$ cat config.mk
export PLATFORM = ihp-sg13g2
export DESIGN_NAME = btn_event_arbiter
export DESIGN_NICKNAME = d
export VERILOG_FILES = /design/src/rtl/btn_event_arbiter.sv
export SDC_FILE = /design/constraint.sdc
export NUM_CORES = 1
export LEC_CHECK = 0
export ABC_AREA = 1
export BUFFER_PORTS_ARGS = -buffer_cell sg13g2_buf_1
export CORE_UTILIZATION = 23
export CTS_CLUSTER_DIAMETER = 120
export CTS_CLUSTER_SIZE = 4
export DETAILED_ROUTE_END_ITERATION = 8
export SYNTH_ARGS = -nofsm -noshare
export SYNTH_HDL_FRONTEND = slang
export SYNTH_SLANG_ARGS = --single-unit
$ cat constraint.sdc
create_clock -name clk -period 1.38 [get_ports clk]
set_clock_uncertainty 0.15 [all_clocks]
set_input_delay 0 -clock clk [delete_from_list [all_inputs] [get_ports clk]]
set_output_delay 0 -clock clk [all_outputs]
set_load 0.02 [all_outputs]
$ cat src/rtl/btn_event_arbiter.sv
// Button event arbiter: latches single-cycle press pulses as per-button pending
// flags and serialises them round-robin into one registered valid/ready event slot.
// Optional feature: define BTN_EVT_DROP_CNT_EN to add the saturating drop_cnt output.
module btn_event_arbiter #(
  parameter int unsigned NBTN   = 4,
  parameter int unsigned ID_W   = 2,
  parameter int unsigned DROP_W = 8
) (
  input  logic            clk,
  input  logic            rst,
  input  logic [NBTN-1:0] btn_pulse,
  output logic            evt_valid,
  output logic [ID_W-1:0] evt_id,
  input  logic            evt_ready
`ifdef BTN_EVT_DROP_CNT_EN
  ,
  output logic [DROP_W-1:0] drop_cnt
`endif
);

  localparam logic [0:0]      StEmpty = 1'b0;
  localparam logic [0:0]      StFull  = 1'b1;
  localparam logic [ID_W-1:0] LastId  = ID_W'(NBTN - 1);

  // Elaboration-time guard on the parameter ranges.
  if (NBTN < 2 || NBTN > 16 || NBTN > (1 << ID_W) || DROP_W < 1) begin : g_bad_params
    $error("btn_event_arbiter: invalid NBTN/ID_W/DROP_W");
  end

  logic [0:0]      state_q, state_d;
  logic [NBTN-1:0] pending_q, pending_d;
  logic [NBTN-1:0] grant_mask;
  logic [ID_W-1:0] rr_ptr_q, rr_ptr_d;
  logic [ID_W-1:0] evt_id_q, evt_id_d;
  logic [ID_W-1:0] grant_id;
  logic            slot_free;
  logic            any_pending;
  logic            grant;

  assign evt_valid   = (state_q == StFull);
  assign evt_id      = evt_id_q;
  assign slot_free   = !evt_valid || evt_ready;
  assign any_pending = |pending_q;
  assign grant       = slot_free && any_pending;

  // Round-robin search: first pending bit at or above rr_ptr, wrapping modulo NBTN.
  always_comb begin
    logic        hit;
    int unsigned idx;
    hit      = 1'b0;
    idx      = 0;
    grant_id = '0;
    for (int unsigned k = 0; k < NBTN; k++) begin
      idx = 32'(rr_ptr_q) + k;
      if (idx >= NBTN) idx = idx - NBTN;
      if (!hit && pending_q[idx]) begin
        hit      = 1'b1;
        grant_id = ID_W'(idx);
      end
    end
  end

  // One-hot of the bit being granted this cycle (all zero when no grant).
  always_comb begin
    grant_mask = '0;
    for (int unsigned i = 0; i < NBTN; i++) begin
      grant_mask[i] = grant && (grant_id == ID_W'(i));
    end
  end

  // A pulse in the same cycle as its grant re-arms the flag.
  assign pending_d = (pending_q & ~grant_mask) | btn_pulse;

  // Slot FSM: load on grant, empty when free with nothing pending, hold otherwise.
  always_comb begin
    state_d  = state_q;
    evt_id_d = evt_id_q;
    rr_ptr_d = rr_ptr_q;
    if (slot_free) begin
      if (any_pending) begin
        state_d  = StFull;
        evt_id_d = grant_id;
        rr_ptr_d = (grant_id == LastId) ? '0 : grant_id + 1'b1;
      end else begin
        state_d = StEmpty;
      end
    end
  end

  // State registers with synchronous reset; pulses in the reset cycle are ignored.
  always_ff @(posedge clk) begin
    if (rst) begin
      state_q   <= StEmpty;
      pending_q <= '0;
      rr_ptr_q  <= '0;
      evt_id_q  <= '0;
    end else begin
      state_q   <= state_d;
      pending_q <= pending_d;
      rr_ptr_q  <= rr_ptr_d;
      evt_id_q  <= evt_id_d;
    end
  end

`ifdef BTN_EVT_DROP_CNT_EN
  localparam logic [DROP_W+4:0] DropMax = {5'b0, {DROP_W{1'b1}}};

  logic [NBTN-1:0]   drop_vec;
  logic [4:0]        drop_num;
  logic [DROP_W+4:0] drop_sum;
  logic [DROP_W-1:0] drop_cnt_q, drop_cnt_d;

  // A drop is a pulse landing on an already-pending bit that is not granted now.
  assign drop_vec = btn_pulse & pending_q & ~grant_mask;

  // Count drops this cycle and add with saturation.
  always_comb begin
    drop_num = '0;
    for (int unsigned i = 0; i < NBTN; i++) begin
      drop_num = drop_num + 5'(drop_vec[i]);
    end
    drop_sum   = {5'b0, drop_cnt_q} + {{DROP_W{1'b0}}, drop_num};
    drop_cnt_d = (drop_sum > DropMax) ? '1 : drop_sum[DROP_W-1:0];
  end

  // Drop counter register.
  always_ff @(posedge clk) begin
    if (rst) begin
      drop_cnt_q <= '0;
    end else begin
      drop_cnt_q <= drop_cnt_d;
    end
  end

  assign drop_cnt = drop_cnt_q;
`endif

endmodule
==> impl_metrics.csv, run 1 <==
group,metric,value,unit
logic_synthesis,yosysSeqAreaShare,34.86,%
layout,final_util,30.51,%
clock_tree,max-clock-path-buffers,2,
sta,fin_tns_setup,-39.76,ps
critical_path,crit_required,1290,ps
drt,metal3_wirelength,879,µm
sta,number_of_slew_limit_violations_in_the_final_report,0,
logic_synthesis,synth_warnings,1,
sta,final_hold_viol_count,0,
floorplan,initial_standard_cell_utilization_of_the_core,23.98,%
drt,number_of_remaining_drc_errors,0,
placed_design,dp_hpwl,1721,µm
floorplan,die_h,109.2,µm
pwr,power_leakage,231.2,nW
grt,grt_pass1_wl,4017,µm
logic_synthesis,postSynthCellCount,106,
critical_path,endpoint_kind,"register",
floorplan,fp.dieW,109.2,µm
floorplan,fp_rows,19,
layout,final.fill_count,381,
critical_path,cp.arrival,1310,ps
drt,antenna_left,0,
pwr,fin_total_pwr,0.001452,W
drt,routed-via-count,733,
logic_synthesis,netlist_area,1265,µm²
sta,rsz0062_at_grt,"yes",
drt,average_wire_per_standard_cell,16.62,µm
drt,metal4RoutedLength,34,µm
drt,number_of_violations_reported_at_the_end_of_detailed_routing_iteration_0,57,
floorplan,placeableCoreArea,5274,µm²
job,max_cap_violations,0,
drt,routed_wl,2377,µm
critical_path,worstSetupStartpointType,"register",
logic_synthesis,synth_cell_types,21,
clock_tree,cts-buffers-inserted,3,
status,outcome,"finished, violations left",
sta,setup_ws,-23.24,ps
pwr,peakVddDrop,0.01052,V
floorplan,io-pin-count,10,
layout,insertedDiodeCount,0,
logic_synthesis,avgSynthCellArea,11.93,µm²
clock_tree,cts.root.buffer_cell,"sg13g2_buf_4",
grt,grt_overflow,0,
drt,dr.pass1.iters,4,
grt,grt_usage,2.986,%
placed_design,gp_congestion,0.4695,
layout,area.growth.synth_to_final,27.26,%
critical_path,critPathMaxFanout,8,
clock_tree,numClockSinks,9,
status,failed_checks,"setup timing",
hold_path,worstHoldPathType,"reg -> reg",
sta,hold-worst-slack,171.1,ps
sta,drv_fanout,0,
sta,fin_crit,1403,ps
clock_tree,post_cts_clock_slew_at_the_launch_and_capture_registers_of_the_worst_setup_and_hold_paths,40,ps
grt,number_of_antenna_violations_at_the_first_check_in_global_routing,0,
logic_synthesis,count_of_state_elements_after_synthesis,9,
grt,number_of_global_route_vias_before_repair,721,
drt,route.layer.metal2.wl,1464,µm
sta,timing.final.crit_share,101.7,%
floorplan,die-area,11910,µm²
floorplan,well_tap_count,0,
sta,worst_slew_pin_slew,230.9,ps
placed_design,placement.io_buffers,9,
sta,timing.slew.headroom,90.79,%
sta,fmax,712.6,MHz
clock_tree,tritoncts,"built",
critical_path,worstSetupPathType,"reg -> reg",
placed_design,place_worst_setup_slack,0.7402,ps
sta,setup_viol,2,
layout,layout-drive-gt1-share,17.48,%
pwr,pwr_density_cell,901.9,nW/µm²
layout,finish.net_count,151,
drt,drt-vias-per-instance,5.126,
clock_tree,htreeDepth,1,
clock_tree,clk_latency,170,ps
grt,grt_start_max_net_pins,9,
-- metrics by stage --
stage | area [µm²] | std cells
3_5_place_dp | 1410 | 128
4_1_cts | 1559 | 138
5_1_grt | 1609 | 143
6_report | 1609 | 143
2_1_floorplan | 1323 | 114
3_3_place_gp | 1410 | 128
-- per-layer routing --
| layer | vias up | share of wire [%] | global-route usage [%] |
|---|---|---|---|
| Metal1 | 403 | - | - |
| Metal5 | - | 0 | 0 |
| Metal4 | 0 | 1.4 | 0 |
| Metal2 | 317 | 62 | 8.802 |
| Metal3 | 13 | 37 | 3.832 |
-- power by group --
part	switching, W	internal [W]
registers	0.0000501	0.000454
clock network	0.0000659	0.0000820
logic	0.000494	0.000305
-- logic make-up (layout without fill, tap and decap cells) --
| family | Yosys count | count (layout) | synth area share [%] |
|---|---|---|---|
| compound gates | 9 | 9 | 6.456 |
| xor+xnor | 2 | 2 | 2.296 |
| buf+inv | 14 | 43 | 7.604 |
| flops | 9 | 9 | 34.86 |
| other cells | 1 | 9 | 0.5739 |
| simple gates | 71 | 71 | 48.21 |
-- cells in the final DEF (no fill, tap or decap) --
cell type and instances:
sg13g2_tiehi 9, sg13g2_a21oi_1 6, sg13g2_nor2b_2 1, sg13g2_buf_1 19
sg13g2_inv_1 13, sg13g2_dfrbpq_2 1, sg13g2_nor3_2 2, sg13g2_nor2b_1 2
sg13g2_inv_2 1, sg13g2_buf_4 3, sg13g2_nand2_2 7, sg13g2_dfrbpq_1 8
sg13g2_nand2_1 28, sg13g2_nand2b_1 1, sg13g2_nor4_1 1, sg13g2_xor2_1 1
sg13g2_dlygate4sd3_1 6, sg13g2_nand4_1 1, sg13g2_nor2_2 9, sg13g2_buf_2 1
sg13g2_nand3_1 8, sg13g2_xnor2_1 1, sg13g2_o21ai_1 3, sg13g2_nor2_1 11
-- sequential cells by signal (all words and copies together) (netlist names) --
register   cells
pending_q      4
evt_valid      1
rr_ptr_q       2
evt_id         2
-- cell type report --
| class | instances | area [µm²] | share of cell area [%] |
|---|---|---|---|
| Clock buffer | 3 | 43.55 | 2.706 |
| Timing Repair Buffer | 26 | 244.9 | 15.22 |
| Inverter | 13 | 72.58 | 4.510 |
| Tie cell | 9 | 65.32 | 4.059 |
| Multi-Input combinational cell | 82 | 734.8 | 45.66 |
| Sequential cell | 9 | 442.7 | 27.51 |
| Clock inverter | 1 | 5.443 | 0.3382 |
-- path summary, 6_finish.rpt --
| path | start | end | slack [ps] | cells past startpoint |
|---|---|---|---|---|
| min reg2reg | evt_valid | evt_valid | 170 | 2 |
| max | rr_ptr_q[0] | rr_ptr_q[1] | -20 | 11 |
| min | evt_valid | evt_valid | 170 | 2 |
| max reg2reg | rr_ptr_q[0] | rr_ptr_q[1] | -20 | 11 |
-- worst max-delay path: stages (launching register included) --
cell and delay (ps):
sg13g2_dfrbpq_2 230, sg13g2_buf_2 100, sg13g2_xor2_1 160, sg13g2_nand2_2 120, sg13g2_nand2_2 80, sg13g2_nand2_1 60
sg13g2_nand2_1 50, sg13g2_nor2_2 30, sg13g2_nor2_2 70, sg13g2_nand3_1 120, sg13g2_o21ai_1 60, sg13g2_nor2_1 50
-- synthesized netlist by cell type (all sizes together) --
cell	instances	share of area, %
nand2	35	22
nor2	20	14
inv	13	5.7
dfrbpq	9	35
nand3	8	5.7
a21oi	6	4.3
nor2b	3	2.4
o21ai	3	2.2
nor3	2	2.0
buf	1	1.9
nand2b	1	0.72
nand4	1	0.86
nor4	1	0.86
tiehi	1	0.57
xnor2	1	1.1
xor2	1	1.1
-- what timing repair did --
action / CTS / global route
pin swaps: 0 / 6
endpoints found under the hold margin: 6 / 0
setup endpoints to repair: 2 / 8
resized for setup: 1 / 3
setup buffers: 0 / 5
hold buffers: 6 / 0
Power figures use the tool's default switching activity.
==> run 2: changes to the inputs <==
- CTS_BUF_LIST: default -> sg13g2_buf_8
- SKIP_CTS_REPAIR_TIMING: default -> 1
==> run 2 against run 1 <==
The run still ends with setup timing unresolved. Setup slack better by 11 ps. Total power up 6.0%. Design area up 2.7%. Fmax up 0.82%. Non-clock buffer count up 1. Sequential power about the same. Core utilization up 0.83 points. Register-to-register slack about the same. Via count up 0.68%.
==> impl_metrics.csv, run 2 (synthesis results as in run 1) <==
group,metric,value,unit
clock_tree,post_cts_clock_slew_at_the_launch_and_capture_registers_of_the_worst_setup_and_hold_paths,20,ps
drt,routed-via-count,738,
sta,fmax,718.5,MHz
pwr,peakVddDrop,0.009161,V
grt,number_of_antenna_violations_at_the_first_check_in_global_routing,0,
pwr,pwr_density_cell,930.8,nW/µm²
drt,average_wire_per_standard_cell,16.19,µm
grt,grt_usage,2.797,%
sta,timing.slew.headroom,89.95,%
clock_tree,tritoncts,"built",
grt,number_of_global_route_vias_before_repair,690,
sta,timing.final.crit_share,100.9,%
sta,setup_ws,-11.85,ps
clock_tree,max-clock-path-buffers,2,
floorplan,die-area,11910,µm²
pwr,seqPwrFrac,32.9,%
layout,finish.net_count,152,
drt,number_of_remaining_drc_errors,0,
pwr,p_sw,0.0006119,W
sta,rsz0062_at_grt,"yes",
sta,drv_fanout,0,
pwr,power_frac_clock,15.0,%
pwr,power_leakage,229.9,nW
floorplan,initial_standard_cell_utilization_of_the_core,23.98,%
placed_design,placement.io_buffers,9,
sta,setup_viol,2,
job,max_cap_violations,0,
status,outcome,"finished, violations left",
layout,most_common_library_cell_in_the_layout_ignoring_fill_and_taps,"sg13g2_nand2_1",
clock_tree,clk_latency,120,ps
critical_path,worstSetupPathType,"reg -> reg",
sta,fin_crit,1392,ps
layout,final_util,31.34,%
layout,insertedDiodeCount,0,
layout,largest_reg_flops,4,
layout,max_flop_register,"pending_q",
grt,grt_pass1_wl,3837,µm
sta,number_of_slew_limit_violations_in_the_final_report,0,
sta,worst_slew_pin_slew,251.9,ps
floorplan,fp.dieW,109.2,µm
floorplan,placeableCoreArea,5274,µm²
clock_tree,numClockSinks,9,
critical_path,endpoint_kind,"register",
layout,layout-drive-gt1-share,17.36,%
placed_design,dp_hpwl,1721,µm
critical_path,setup.reg_to_reg.worst_slack,-10,ps
drt,antenna_left,0,
grt,grt_start_max_net_pins,9,
critical_path,critPathMaxFanout,8,
critical_path,worstPathCellList,"buf_2 > xor2_1 > nand2_2 > nand2_2 > nand2_1 > nand2_1 > nor2_2 > nor2_2 > nand3_1 > o21ai_1 > nor2_1",
drt,dr.pass1.iters,4,
floorplan,die_h,109.2,µm
critical_path,cp.arrival,1250,ps
floorplan,io-pin-count,10,
critical_path,worst_path_largest_cell_delay,220,ps
drt,routed_wl,2331,µm
pwr,comb_power_share,52.1,%
sta,final_hold_viol_count,0,
hold_path,worst_hold_startpoint,"pending_q[1]",
clock_tree,cts-buffers-inserted,3,
clock_tree,htreeDepth,1,
critical_path,start_point_of_the_critical_path,"rr_ptr_q[0]",
layout,area.growth.synth_to_final,30.70,%
critical_path,regToRegStartpoint,"rr_ptr_q[0]",
layout,final_area,1653,µm²
critical_path,crit_path_top_delay_cell,"sg13g2_dfrbpq_2",
grt,grt_overflow,0,
critical_path,worstSetupStartpointType,"register",
floorplan,fp_rows,19,
drt,drt-vias-per-instance,5.125,
status,failed_checks,"setup timing",
floorplan,well_tap_count,0,
pwr,power_switching_share,39.77,%
critical_path,crit_required,1240,ps
drt,number_of_violations_reported_at_the_end_of_detailed_routing_iteration_0,77,
clock_tree,cts.root.buffer_cell,"sg13g2_buf_8",
layout,final.fill_count,376,
hold_path,worstHoldPathType,"reg -> reg",
placed_design,gp_congestion,0.4695,
pwr,p_int,0.0009264,W
placed_design,dpl-instance-area,1410,µm²
layout,mostFrequentLayoutCells,"sg13g2_nand2_1, sg13g2_buf_1, sg13g2_inv_1, sg13g2_nor2_1",
run 2: cell count changes in the layout (fill, tap and decap cells not counted):
cell / delta
sg13g2_dlygate4sd3_1: +1
sg13g2_buf_8: +3
sg13g2_buf_4: -3
run 2: routing by layer:
metal   vias to the layer above  part of all wire, %  wire length [µm]  track usage (%)
Metal1                      407                    -                 -                -
Metal2                      310                   60              1410            8.039
Metal5                        -                    0                 0                0
Metal3                       21                   37               866            3.743
Metal4                        0                  2.4                55                0
run 2: power groups by stage:
stage	Clock, W	Sequential [W]	Combinational [W]
4_1_cts	0.000237	0.000505	0.000718
5_1_grt	0.000245	0.000514	0.000921
3_3_place_gp	0	0.000506	0.000724
6_report	0.000232	0.000506	0.000801
3_5_place_dp	0	0.000507	0.000714
2_1_floorplan	0	0.000508	0.000572
run 2: final timing paths:
check	endpoint	depth (start not counted)
setup reg to reg	rr_ptr_q[1]	11
setup / recovery	rr_ptr_q[1]	11
hold reg to reg	pending_q[1]	2
hold / removal	pending_q[1]	2
run 2: metrics by stage:
| stage | cells | setup WS, ps | hold slack [ps] | power, W | setup TNS, ps |
|---|---|---|---|---|---|
| final | 144 | -11.85 | 180.0 | 0.001539 | -19.52 |
| after global routing | 144 | -144.3 | 202.1 | 0.001680 | -611.4 |
| after CTS | 132 | -6.681 | -112.3 | 0.001460 | -11.60 |
| after detailed placement | 128 | 0.7402 | 19.29 | 0.001222 | 0 |
| after global placement | 128 | -8.347 | 17.59 | 0.001230 | -8.347 |
| after floorplan | 114 | 174.3 | -97.28 | 0.001080 | 0 |
run 2: worst max-delay path, delay by kind of cell, from the launching register on:
| family | cells | cell delay (ps) |
|---|---|---|
| xor gates and xnor gates | 1 | 150 |
| AOI/OAI and AO/OA | 1 | 60 |
| buffers and inverters | 1 | 100 |
| DFF | 1 | 220 |
| and+or+nand+nor | 8 | 580 |
run 2: cell type report:
type / count / area [µm²] / share of cell area [%]
clock buffer: 3 / 70.76 / 4.281
clock inverter: 1 / 5.443 / 0.3293
inverter: 13 / 72.58 / 4.391
multi-input combinational: 82 / 734.8 / 44.46
sequential: 9 / 442.7 / 26.78
tie: 9 / 65.32 / 3.952
timing repair buffer: 27 / 261.3 / 15.81
